File: src/rtl/tx_arb_pkg.sv
// Shared encodings for the USB transmit packet arbiter: FSM states, packet
// classes, SYNC byte and PID nibbles.
package tx_arb_pkg;

  typedef logic [2:0] state_t;

  localparam state_t ST_IDLE    = 3'd0;
  localparam state_t ST_SYNC    = 3'd1;
  localparam state_t ST_PID     = 3'd2;
  localparam state_t ST_PAYLOAD = 3'd3;
  localparam state_t ST_CRC_LO  = 3'd4;
  localparam state_t ST_CRC_HI  = 3'd5;
  localparam state_t ST_GAP     = 3'd6;

  typedef enum logic {
    CLS_HS  = 1'b0,
    CLS_DAT = 1'b1
  } pkt_class_t;

  localparam logic [7:0] SYNC_BYTE = 8'h80;

  localparam logic [3:0] PID_ACK   = 4'b0010;
  localparam logic [3:0] PID_NAK   = 4'b1010;
  localparam logic [3:0] PID_STALL = 4'b1110;
  localparam logic [3:0] PID_DATA0 = 4'b0011;
  localparam logic [3:0] PID_DATA1 = 4'b1011;

  // On the wire a PID byte carries its check nibble (complement) in the top half.
  function automatic logic [7:0] pid_byte(input logic [3:0] pid);
    return {~pid, pid};
  endfunction

endpackage

File: src/rtl/tx_gap_timer.sv
// Loadable down-counter timing the idle gap between packets; done is high
// once the loaded count has been walked down to zero. GAP_CYCLES must be >= 1.
module tx_gap_timer #(
  parameter int GAP_CYCLES = 16
) (
  input  logic clk,
  input  logic rst,
  input  logic load,
  input  logic en,
  output logic done
);

  localparam int W = (GAP_CYCLES > 1) ? $clog2(GAP_CYCLES) : 1;
  localparam logic [W-1:0] LOAD_VAL = W'(GAP_CYCLES - 1);

  logic [W-1:0] count;

  // Loaded with GAP_CYCLES-1 so that exactly GAP_CYCLES enabled cycles pass
  // before done is observed high.
  always_ff @(posedge clk or posedge rst) begin
    if (rst) begin
      count <= '0;
    end else if (load) begin
      count <= LOAD_VAL;
    end else if (en && (count != '0)) begin
      count <= count - 1'b1;
    end
  end

  assign done = (count == '0);

endmodule

File: src/rtl/tx_packet_arbiter.sv
// Arbitrates the USB transmit byte path between the handshake responder and
// the data path, framing each packet as SYNC, PID, payload, CRC16 with EOP.
module tx_packet_arbiter
  import tx_arb_pkg::*;
#(
  parameter int GAP_CYCLES = 16,
  parameter int MAX_LEN    = 64
) (
  input  logic        clk,
  input  logic        rst,
  input  logic        hs_req,
  input  logic [3:0]  hs_pid,
  output logic        hs_grant,
  input  logic        dat_req,
  input  logic [3:0]  dat_pid,
  input  logic [6:0]  dat_len,
  output logic        dat_grant,
  input  logic        pay_empty,
  input  logic [7:0]  pay_data,
  output logic        pay_pop,
  input  logic [15:0] crc_in,
  input  logic        tx_ready,
  output logic        tx_load,
  output logic [7:0]  tx_byte,
  output logic        tx_eop,
  output logic        tx_abort,
  output logic        busy,
  output logic        underrun
);

  localparam logic [6:0] MAX_LEN_W = 7'(MAX_LEN);

  state_t     state;
  state_t     next_state;
  pkt_class_t cls;
  logic [3:0] pid_q;
  logic [6:0] cnt;
  logic [1:0] hs_streak;
  logic       gap_load;
  logic       gap_done;
  logic       hs_win;
  logic       dat_win;
  logic [6:0] len_clamped;

  // Handshake wins unless it has already taken two grants in a row while data waited.
  assign hs_win      = hs_req && !(dat_req && (hs_streak == 2'd2));
  assign dat_win     = dat_req && !hs_win;
  assign len_clamped = (dat_len > MAX_LEN_W) ? MAX_LEN_W : dat_len;
  assign busy        = (state != ST_IDLE);

  tx_gap_timer #(
    .GAP_CYCLES(GAP_CYCLES)
  ) u_gap_timer (
    .clk (clk),
    .rst (rst),
    .load(gap_load),
    .en  (state == ST_GAP),
    .done(gap_done)
  );

  always_comb begin
    next_state = state;
    tx_load    = 1'b0;
    tx_byte    = 8'h00;
    tx_eop     = 1'b0;
    pay_pop    = 1'b0;
    tx_abort   = 1'b0;
    underrun   = 1'b0;
    gap_load   = 1'b0;
    case (state)
      ST_IDLE: begin
        if (hs_win || dat_win) next_state = ST_SYNC;
      end
      ST_SYNC: begin
        tx_load = tx_ready;
        tx_byte = SYNC_BYTE;
        if (tx_ready) next_state = ST_PID;
      end
      ST_PID: begin
        tx_load = tx_ready;
        tx_byte = pid_byte(pid_q);
        if (tx_ready) begin
          if (cls == CLS_HS) begin
            tx_eop     = 1'b1;
            gap_load   = 1'b1;
            next_state = ST_GAP;
          end else if (cnt == 7'd0) begin
            next_state = ST_CRC_LO;
          end else begin
            next_state = ST_PAYLOAD;
          end
        end
      end
      ST_PAYLOAD: begin
        // An empty FIFO mid-payload kills the packet; nothing is loaded that cycle.
        if (pay_empty) begin
          tx_abort   = 1'b1;
          underrun   = 1'b1;
          gap_load   = 1'b1;
          next_state = ST_GAP;
        end else begin
          tx_load = tx_ready;
          tx_byte = pay_data;
          pay_pop = tx_ready;
          if (tx_ready && (cnt == 7'd1)) next_state = ST_CRC_LO;
        end
      end
      ST_CRC_LO: begin
        tx_load = tx_ready;
        tx_byte = crc_in[7:0];
        if (tx_ready) next_state = ST_CRC_HI;
      end
      ST_CRC_HI: begin
        tx_load = tx_ready;
        tx_byte = crc_in[15:8];
        tx_eop  = tx_ready;
        if (tx_ready) begin
          gap_load   = 1'b1;
          next_state = ST_GAP;
        end
      end
      ST_GAP: begin
        if (gap_done) next_state = ST_IDLE;
      end
      default: next_state = ST_IDLE;
    endcase
  end

  always_ff @(posedge clk or posedge rst) begin
    if (rst) begin
      state     <= ST_IDLE;
      cls       <= CLS_HS;
      pid_q     <= 4'd0;
      cnt       <= 7'd0;
      hs_streak <= 2'd0;
      hs_grant  <= 1'b0;
      dat_grant <= 1'b0;
    end else begin
      state     <= next_state;
      hs_grant  <= 1'b0;
      dat_grant <= 1'b0;
      if (state == ST_IDLE) begin
        if (hs_win) begin
          hs_grant <= 1'b1;
          cls      <= CLS_HS;
          pid_q    <= hs_pid;
          cnt      <= 7'd0;
          if (dat_req) hs_streak <= hs_streak + 2'd1;
        end else if (dat_win) begin
          dat_grant <= 1'b1;
          cls       <= CLS_DAT;
          pid_q     <= dat_pid;
          cnt       <= len_clamped;
          hs_streak <= 2'd0;
        end
      end else if ((state == ST_PAYLOAD) && tx_load) begin
        cnt <= cnt - 7'd1;
      end
    end
  end

endmodule

File: config.mk
export PLATFORM = ihp-sg13g2
export DESIGN_NAME = tx_packet_arbiter
export DESIGN_NICKNAME = d
export VERILOG_FILES = /design/src/rtl/tx_arb_pkg.sv /design/src/rtl/tx_gap_timer.sv /design/src/rtl/tx_packet_arbiter.sv
export SDC_FILE = /design/constraint.sdc
export NUM_CORES = 1
export LEC_CHECK = 0
export BUFFER_PORTS_ARGS = -buffer_cell sg13g2_buf_2
export CORE_ASPECT_RATIO = 1.2
export CORE_MARGIN = 20
export CORE_UTILIZATION = 37
export DETAILED_ROUTE_END_ITERATION = 10
export PLACE_DENSITY_LB_ADDON = 0.25
export REMOVE_ABC_BUFFERS = 1
export SYNTH_ARGS = -nofsm -noshare
export SYNTH_HDL_FRONTEND = slang
export SYNTH_SLANG_ARGS = --single-unit
File: constraint.sdc
create_clock -name clk -period 1.1 [get_ports clk]
set_input_delay 0.11 -clock clk [delete_from_list [all_inputs] [get_ports clk]]
set_output_delay 0.11 -clock clk [all_outputs]
set_load 0.01 [all_outputs]
==> results.py, run 1 <==
metrics = {
    "clock_tree": {
        "clock-sinks": 23,
        "cts_tree": "built",
        "clkLatencyLatePin_ps": 190,
        "h-tree-depth": 2,
        "cts_hold_buf": 0,
        "numCtsBuffers": 5,
        "cts_root_buffer": "buf_4",
        "clkTransAtPathRegs_ps": 40,
        "clockBufferDepth": 2,
    },
    "setup_path": {
        "required_ps": 1170,
        "r2r_start": "state[0]$_DFFE_PP0P_",
        "rr_worst_depth": 7,
        "r2r_end": "state[0]$_DFFE_PP0P_",
        "start_kind": "flop",
        "cp_cell_sequence": "buf_1, buf_2, a21oi_1, mux2_1, a221oi_1, nand2_1, mux2_1",
        "crit_arrival_ps": 1230,
        "crit_path_top_delay_cell": "dfrbpq_2",
        "worst_path_largest_cell_delay_ps": 210,
        "cpMostUsedCell": "mux2_1",
        "regToRegSetupSlack_ps": -50,
        "crit_fanout": 6,
        "crit_type": "reg2reg",
        "end_kind": "flop",
    },
    "sta": {
        "fin_ws_ps": -52.6,
        "fanout_violations": 0,
        "fin_worst_skew_ps": 2.23,
        "setup_viol": 14,
        "worst_slew_pin_slew_ps": 249,
        "min_period_ps": 1150,
        "rsz0062_at_grt": "true",
        "fmax_ghz": 0.868,
        "drv_slew": 0,
        "layout_worst_path_cycle_share_pct": 105,
        "finalHoldViolCount": 0,
        "slew_headroom_pct": 90.1,
    },
    "place": {
        "dp.cells": 297,
        "dp_hpwl_um": 5890,
        "routabilityCongestion": 0.494,
        "numPortBuffers": 60,
        "post_dp_cell_area_mm2": 0.00368,
    },
    "layout": {
        "fillers": 460,
        "fin_cells": 317,
        "diodes": 0,
        "area_growth_syn_to_layout_pct": 38.5,
        "post-route-cell-area_mm2": 0.00405,
        "drive_gt1_share_pct": 30.9,
        "nNetsFinal": 363,
    },
    "run": {
        "max_cap_violations": 0,
    },
    "global_routing": {
        "antenna_found_initial": 0,
        "grt_overflow": 0,
        "grt_pass1_vias": 1741,
        "grt_first_pass_wirelength_um": 11000,
        "grt_max_degree": 9,
        "grtUsageTotal_pct": 5.95,
    },
    "synth": {
        "synth.most_common_cell": "o21ai_1",
        "syn-instance-count": 209,
        "synth.distinct_cells": 26,
        "synth_top_area_share_pct": 38.6,
        "avgSynthCellArea_um2": 14.0,
        "yosysSeqAreaShare_pct": 38.6,
        "synth-warning-count": 1,
        "synthTopCellsByArea": "dfrbpq_1, o21ai_1, mux2_1",
        "ys_seq_elements": 23,
        "yosysTopAreaCell": "dfrbpq_1",
        "ys.flop_type": "dfrbpq_1",
        "ys_top_cells_by_count": "o21ai_1, dfrbpq_1, nand2_1",
        "syn-cell-area_mm2": 0.00292,
    },
    "routing": {
        "drtPass1Iterations": 4,
        "wl_metal3_um": 2600,
        "wl_metal2_um": 4340,
        "drt.antenna.violating_nets": 0,
        "totalWireLength_um": 7270,
        "vias": 1818,
        "route.detailed.drc": 0,
        "via_per_inst": 5.74,
        "wire_per_inst_um": 22.9,
        "drtIter0Drc": 101,
        "route.metal4.wl_um": 328,
    },
    "pwr": {
        "ir_worst_vdd_mv": 9.61,
        "p_per_area_mw_per_mm2": 1070,
        "leakage_nw": 246,
    },
    "floorplan": {
        "coreArea_mm2": 0.00762,
        "num_rows": 25,
        "ios": 61,
        "taps": 0,
        "die_w_um": 121,
        "fp.dieArea_mm2": 0.0166,
        "die_height_um": 137,
        "start_util_pct": 38.3,
    },
    "worst_hold_path": {
        "hold_depth": 3,
        "hold_start": "dat_len[5]",
        "hold_path.class": "in2reg",
        "min_to": "cnt[5]$_DFFE_PP0P_",
    },
    "outcome": {
        "outcome": "complete, but fails checks",
        "violations": "setup timing",
    },
}
[logic make-up (layout without fill, tap and decap cells)]
family	count (synthesis)	in the layout	synth area share, %
AND/OR/NAND/NOR	86	86	26.8
buffers and inverters	25	133	5.78
flip-flops	23	23	38.6
multiplexers	11	11	6.83
AO/OA/AOI/OAI	64	64	22.0
[cell usage in the layout, fill, tap and decap left out, drive strengths merged]
cell and count:
and2 5, nand3b 6, and3 4, a22oi 16
buf 118, mux2 11, or4 1, or2 3
nor4 3, a21oi 13, a221oi 3, nand2b 3
inv 15, dfrbpq 23, nand2 21, nor3 6
nor2b 8, nand4 2, nand3 6, or3 2
o21ai 27, a21o 5, nor2 16
[timing repair]
item,4_1_cts,5_1_grt
endpoints found under the setup margin,13,21
endpoints found under the hold margin,0,0
setup buffers,6,8
pin swaps,3,19
resized for setup,17,16
[how the worst max path moves through the flow]
| stage | depth (start not counted) | slack [ps] | startpoint | endpoint |
|---|---|---|---|---|
| finish | 7 | -50 | state[0]$_DFFE_PP0P_ | state[0]$_DFFE_PP0P_ |
| global route | 7 | -120 | state[0]$_DFFE_PP0P_ | state[0]$_DFFE_PP0P_ |
| CTS | 6 | -40 | state[0]$_DFFE_PP0P_ | tx_byte[1] |
| detailed placement | 5 | -30 | state[0]$_DFFE_PP0P_ | cnt[2]$_DFFE_PP0P_ |
| global placement | 5 | -3 | state[0]$_DFFE_PP0P_ | cnt[2]$_DFFE_PP0P_ |
| floorplan | 6 | -600 | state[0]$_DFFE_PP0P_ | cnt[2]$_DFFE_PP0P_ |
[metrics by stage]
stage          power (mW)  util, %  hold WS [ps]  setup TNS, ps  setup WS, ps
3_3_place_gp         3.66     48.3           294          -2.74         -2.74
4_1_cts              4.21     51.3          90.4          -68.5         -37.6
5_1_grt              4.61     53.1          79.4          -1570          -121
6_report             4.32     53.1          91.9           -296         -52.6
3_5_place_dp         3.69     48.3           298          -78.7         -30.6
2_1_floorplan        2.94        -           206          -5690          -603
[power breakdown]
part,total [mW],switching (mW),internal (mW)
Sequential,1.77,0.166,1.61
Combinational,2.20,1.05,1.14
Clock,0.351,0.181,0.170
Total,4.32,1.40,2.92
[registers in the layout, indices dropped and copies added, names as in the netlist]
name	flops
cls	1
cnt	7
dat_grant	1
hs_grant	1
hs_streak	2
pid_q	4
state	3
u_gap_timer.count	4
[cell type report]
| cell class | count | area, um^2 | area share, % |
|---|---|---|---|
| Timing Repair Buffer | 113 | 1090 | 27.0 |
| Inverter | 14 | 81.6 | 2.02 |
| Multi-Input combinational cell | 161 | 1660 | 41.1 |
| Clock inverter | 1 | 5.44 | 0.135 |
| Sequential cell | 23 | 1130 | 28.0 |
| Clock buffer | 5 | 72.6 | 1.79 |
[per-layer routing]
layer | global-route usage, % | share of wire [%]
Metal4 | 0.0551 | 4.5
Metal5 | 0 | 0
Metal2 | 16.5 | 60
Metal3 | 8.08 | 36
[worst max-delay path: cells and delay by family (launching register included)]
family | cells | cell delay [ps]
buf+inv | 2 | 150
flops | 1 | 210
simple gates | 1 | 140
compound gates | 2 | 250
mux | 2 | 280
Power figures use the tool's default switching activity.
==> run 2: changes to the inputs <==
==> constraint.sdc (replaced) <==
create_clock -name clk -period 1.2 [get_ports clk]
set_input_delay 0.12 -clock clk [delete_from_list [all_inputs] [get_ports clk]]
set_output_delay 0.12 -clock clk [all_outputs]
set_load 0.01 [all_outputs]
==> run 2 against run 1 <==
The run now ends clean. Die area unchanged. Combinational power down 17%. Cell count down 6.6%. Register-to-register slack better by 100 ps. Clock power down 6.3%. Flip-flop and latch count unchanged. Critical path type unchanged.
==> results.py, run 2 (same netlist as run 1, synthesis figures left out) <==
metrics = {
    "place": {
        "post_dp_cell_area_mm2": 0.00359,
        "dp.cells": 286,
        "dp_hpwl_um": 5730,
        "numPortBuffers": 60,
        "routabilityCongestion": 0.491,
    },
    "clock_tree": {
        "clock-sinks": 23,
        "cts_hold_buf": 0,
        "clkTransAtPathRegs_ps": 50,
        "clkLatencyLatePin_ps": 200,
        "cts_root_buffer": "buf_4",
        "numCtsBuffers": 5,
        "clockBufferDepth": 2,
        "cts_tree": "built",
        "h-tree-depth": 2,
    },
    "setup_path": {
        "required_ps": 1280,
        "rr_worst_depth": 6,
        "crit_fanout": 8,
        "critPathLaunch": "state[1]$_DFFE_PP0P_",
        "r2r_start": "state[1]$_DFFE_PP0P_",
        "start_kind": "flop",
        "crit_end": "state[0]$_DFFE_PP0P_",
        "end_kind": "flop",
        "regToRegSetupSlack_ps": 50,
        "crit_arrival_ps": 1230,
        "r2r_end": "state[0]$_DFFE_PP0P_",
        "crit_type": "reg2reg",
    },
    "layout": {
        "fin_util_pct": 50.1,
        "largest_reg_flops": 7,
        "final_common_cell": "buf_2",
        "fin_cells": 296,
        "fillers": 485,
        "area_growth_syn_to_layout_pct": 30.7,
        "nNetsFinal": 342,
        "post-route-cell-area_mm2": 0.00382,
        "drive_gt1_share_pct": 27.7,
        "diodes": 0,
        "mostFrequentLayoutCells": "buf_2, o21ai_1, dfrbpq_1",
        "reg.largest.list": "cnt: 7 flops, pid_q: 4 flops, u_gap_timer.count: 4 flops",
        "regMostFlops": "cnt",
    },
    "sta": {
        "holdWs_ps": 100,
        "fmax_ghz": 0.867,
        "layout_worst_path_cycle_share_pct": 96.1,
        "worst_slew_pin_slew_ps": 261,
        "fanout_violations": 0,
        "fin_worst_skew_ps": 3.98,
        "finalHoldViolCount": 0,
        "slew_headroom_pct": 89.6,
        "min_period_ps": 1150,
        "drv_slew": 0,
        "rsz0062_at_grt": "true",
        "setup_tns_ps": 0,
        "setup_viol": 0,
    },
    "floorplan": {
        "fp.dieArea_mm2": 0.0166,
        "ios": 61,
        "num_rows": 25,
        "taps": 0,
        "coreArea_mm2": 0.00762,
        "start_util_pct": 38.3,
        "die_height_um": 137,
        "die_w_um": 121,
    },
    "pwr": {
        "clock_power_share_pct": 8.7,
        "ir_worst_vdd_mv": 8.25,
        "p_per_area_mw_per_mm2": 990,
        "p_int_mw": 2.54,
        "seqPwrFrac_pct": 43.2,
        "leakage_nw": 254,
        "p_comb_share_pct": 48.1,
        "swShare_pct": 32.7,
        "power_switching_mw": 1.24,
    },
    "worst_hold_path": {
        "hold_path.class": "in2reg",
        "hold_start": "dat_len[5]",
    },
    "routing": {
        "drtPass1Iterations": 4,
        "vias": 1743,
        "drt.antenna.violating_nets": 0,
        "wire_per_inst_um": 23.3,
        "totalWireLength_um": 6910,
        "via_per_inst": 5.89,
        "drtIter0Drc": 91,
        "route.detailed.drc": 0,
    },
    "global_routing": {
        "grt_overflow": 0,
        "grtUsageTotal_pct": 5.80,
        "grt_max_degree": 9,
        "antenna_found_initial": 0,
        "grt_first_pass_wirelength_um": 10700,
        "grt_pass1_vias": 1707,
    },
    "run": {
        "max_cap_violations": 0,
    },
    "outcome": {
        "outcome": "finished, final reports clean",
    },
}
==> run 2: per-layer routing <==
| metal | up-vias | routed length [um] | track usage [%] |
|---|---|---|---|
| Metal3 | 35 | 2590 | 8.19 |
| Metal4 | 0 | 150 | 0 |
| Metal5 | - | 0 | 0 |
| Metal2 | 772 | 4170 | 15.8 |
| Metal1 | 936 | - | - |
==> run 2: through the flow <==
stage          setup slack, ps  power, mW
2_1_floorplan             -503       2.70
3_3_place_gp              92.5       3.30
3_5_place_dp              80.4       3.32
4_1_cts                   3.63       3.68
5_1_grt                  -35.3       4.03
6_report                  47.1       3.78
==> run 2: final cells by class <==
| type | count | area (um^2) | share of cell area (%) |
|---|---|---|---|
| Timing Repair Buffer | 92 | 898 | 23.5 |
| Sequential cell | 23 | 1130 | 29.6 |
| Clock inverter | 1 | 5.44 | 0.143 |
| Clock buffer | 5 | 72.6 | 1.90 |
| Inverter | 14 | 76.2 | 2.00 |
| Multi-Input combinational cell | 161 | 1640 | 42.9 |
==> run 2: worst max-delay path, stage by stage, from the launching register on <==
cell and delay, ps:
dfrbpq_1 230, buf_1 180, nand3b_1 190, nor2_1 120, a221oi_1 70, nand2_1 90
mux2_1 170
==> run 2: what timing repair did <==
item | CTS | global route
resized for setup | 5 | 13
pin swaps | 0 | 4
setup buffers | 1 | 3
endpoints found under the setup margin | 8 | 16
==> run 2: worst min-delay path by stage <==
| stage | endpoint | slack (ps) | cells past startpoint |
|---|---|---|---|
| after global placement | pid_q[1]$_DFFE_PP0P_ | 290 | 2 |
| final | cnt[5]$_DFFE_PP0P_ | 100 | 3 |
| after detailed placement | cnt[6]$_DFFE_PP0P_ | 300 | 2 |
| after global routing | cnt[5]$_DFFE_PP0P_ | 100 | 3 |
| after floorplan | cnt[3]$_DFFE_PP0P_ | 220 | 2 |
| after CTS | cnt[5]$_DFFE_PP0P_ | 100 | 3 |
==> run 2: power groups by stage <==
stage	combinational (mW)	clock, mW	sequential, mW
floorplan	1.03	0	1.67
global placement	1.67	0	1.63
detailed placement	1.68	0	1.63
CTS	1.72	0.337	1.62
global route	2.00	0.367	1.66
finish	1.82	0.329	1.63
==> run 3: changes to the inputs <==
==> constraint.sdc (replaced) <==
create_clock -name clk -period 1.2 [get_ports clk]
set_input_delay 0.24 -clock clk [delete_from_list [all_inputs] [get_ports clk]]
set_output_delay 0.24 -clock clk [all_outputs]
set_load 0.01 [all_outputs]
==> run 3 against run 2 <==
Sequential power about the same. Worst hold slack better by 120 ps. Cell count is 2.7% higher. Count of clock-buffer cells in the layout did not move. Clock power shrank 2%. Sequential share of layout area fell by 0.91 points. The flow now finishes with violations (setup timing). Non-clock buffer count grew 8. Flip-flop and latch count unchanged. Critical path type is now reg2out. Largest power group unchanged. Via count increased by 1.5%.
==> results.py, run 3 (same netlist as run 1, synthesis figures left out) <==
metrics = {
    "outcome": {
        "outcome": "complete, but fails checks",
        "violations": "setup timing",
    },
    "floorplan": {
        "fp.dieArea_mm2": 0.0166,
        "die_w_um": 121,
        "ios": 61,
        "num_rows": 25,
        "die_height_um": 137,
        "start_util_pct": 38.3,
        "coreArea_mm2": 0.00762,
        "taps": 0,
    },
    "global_routing": {
        "grt_first_pass_wirelength_um": 10800,
        "grt_pass1_vias": 1756,
        "grt_overflow": 0,
        "grt_max_degree": 9,
        "grtUsageTotal_pct": 5.84,
        "antenna_found_initial": 0,
    },
    "routing": {
        "route.detailed.drc": 0,
        "totalWireLength_um": 7190,
        "wire_per_inst_um": 23.6,
        "route.metal4.wl_um": 231,
        "wl_metal3_um": 2670,
        "drtPass1Iterations": 4,
        "wl_metal2_um": 4290,
        "drtIter0Drc": 107,
        "via_per_inst": 5.82,
        "vias": 1769,
        "drt.antenna.violating_nets": 0,
    },
    "clock_tree": {
        "cts_root_buffer": "buf_4",
        "clkLatencyLatePin_ps": 190,
        "clkTransAtPathRegs_ps": 50,
        "numCtsBuffers": 5,
        "cts_tree": "built",
        "clock-sinks": 23,
        "h-tree-depth": 2,
        "clockBufferDepth": 2,
    },
    "layout": {
        "mostFrequentLayoutCells": "buf_2, o21ai_1, buf_1",
        "final_common_cell": "buf_2",
        "reg.largest.list": "cnt: 7 flops, pid_q: 4 flops, u_gap_timer.count: 4 flops",
        "drive_gt1_share_pct": 32.2,
        "regMostFlops": "cnt",
        "post-route-cell-area_mm2": 0.00395,
        "nNetsFinal": 350,
        "diodes": 0,
        "area_growth_syn_to_layout_pct": 35.3,
        "largest_reg_flops": 7,
    },
    "sta": {
        "rsz0062_at_grt": "true",
        "finalHoldViolCount": 0,
        "drv_slew": 0,
        "fanout_violations": 0,
        "fin_worst_skew_ps": 8.13,
        "fin_ws_ps": -29.8,
        "min_period_ps": 1230,
        "layout_worst_path_cycle_share_pct": 102,
        "setup_viol": 8,
        "slew_headroom_pct": 87.9,
        "worst_slew_pin_slew_ps": 303,
        "fmax_ghz": 0.813,
    },
    "place": {
        "routabilityCongestion": 0.491,
        "dp_hpwl_um": 5800,
        "post_dp_cell_area_mm2": 0.00363,
        "pre_cts_slack_ps": 26.8,
        "numPortBuffers": 60,
    },
    "pwr": {
        "p_comb_share_pct": 49.9,
        "ir_worst_vdd_mv": 6.95,
        "seqPwrFrac_pct": 41.8,
        "swShare_pct": 32.8,
        "power_switching_mw": 1.28,
        "clock_power_share_pct": 8.3,
        "p_int_mw": 2.62,
        "p_per_area_mw_per_mm2": 987,
        "leakage_nw": 246,
    },
    "setup_path": {
        "crit_arrival_ps": 990,
        "r2r_start": "state[0]$_DFFE_PP0P_",
        "start_kind": "flop",
        "crit_fanout": 8,
        "end_kind": "output pin",
        "required_ps": 960,
        "critPathLaunch": "state[1]$_DFFE_PP0P_",
        "crit_type": "reg2out",
    },
    "run": {
        "max_cap_violations": 0,
    },
    "worst_hold_path": {
        "hold_start": "dat_len[4]",
        "hold_path.class": "in2reg",
    },
}
-- run 3: final timing paths --
kind	endpoint	depth (start not counted)	slack, ps
hold / removal	cnt[4]$_DFFE_PP0P_	3	220
min in group asynchronous	cnt[6]$_DFFE_PP0P_	2	420
hold reg to reg	pid_q[1]$_DFFE_PP0P_	2	300
setup / recovery	tx_byte[2]	5	-30
setup reg to reg	cnt[2]$_DFFE_PP0P_	9	0
max in group asynchronous	pid_q[1]$_DFFE_PP0P_	3	560
-- run 3: power groups by stage --
stage | clock network, mW | logic (mW) | registers [mW]
after global placement | 0 | 1.71 | 1.63
after floorplan | 0 | 1.03 | 1.67
after global routing | 0.358 | 2.11 | 1.65
after CTS | 0.332 | 1.89 | 1.63
after detailed placement | 0 | 1.72 | 1.63
final | 0.324 | 1.94 | 1.63
-- run 3: critical path: stages, from the launching register on --
cell	delay, ps
dfrbpq_2	210
buf_1	150
nand2b_1	100
buf_4	110
o21ai_1	110
buf_2	120
-- run 3: final cells by class --
class                      instances  area (um^2)
fill                             492         3670
sequential                        23         1130
clock inverter                     1         5.44
clock buffer                       5         72.6
multi-input combinational        161         1650
timing repair buffer             100         1010
inverter                          14         85.3
-- run 3: what timing repair did --
action                                  4_1_cts  5_1_grt
pin swaps                                    12       17
endpoints found under the setup margin       11       18
setup buffers                                 6        6
hold buffers                                  0        0
gates resized for setup                      18       14
-- run 3: layer usage --
layer,up-vias,GRT usage (%),part of all wire (%)
Metal5,-,0,0
Metal4,0,0,3.2
Metal3,39,8.35,37
Metal2,779,15.8,60
Metal1,951,-,-
-- run 3: metrics by stage --
stage | util (%) | instances | TNS [ps] | hold WS [ps] | total power [mW]
2_1_floorplan | - | 198 | -3850 | 278 | 2.70
5_1_grt | 51.9 | 304 | -1150 | 229 | 4.12
4_1_cts | 50.6 | 299 | -257 | 215 | 3.85
3_5_place_dp | 47.6 | 287 | 0 | 303 | 3.35
3_3_place_gp | 47.6 | 287 | 0 | 308 | 3.34
6_report | 51.9 | 304 | -127 | 218 | 3.90
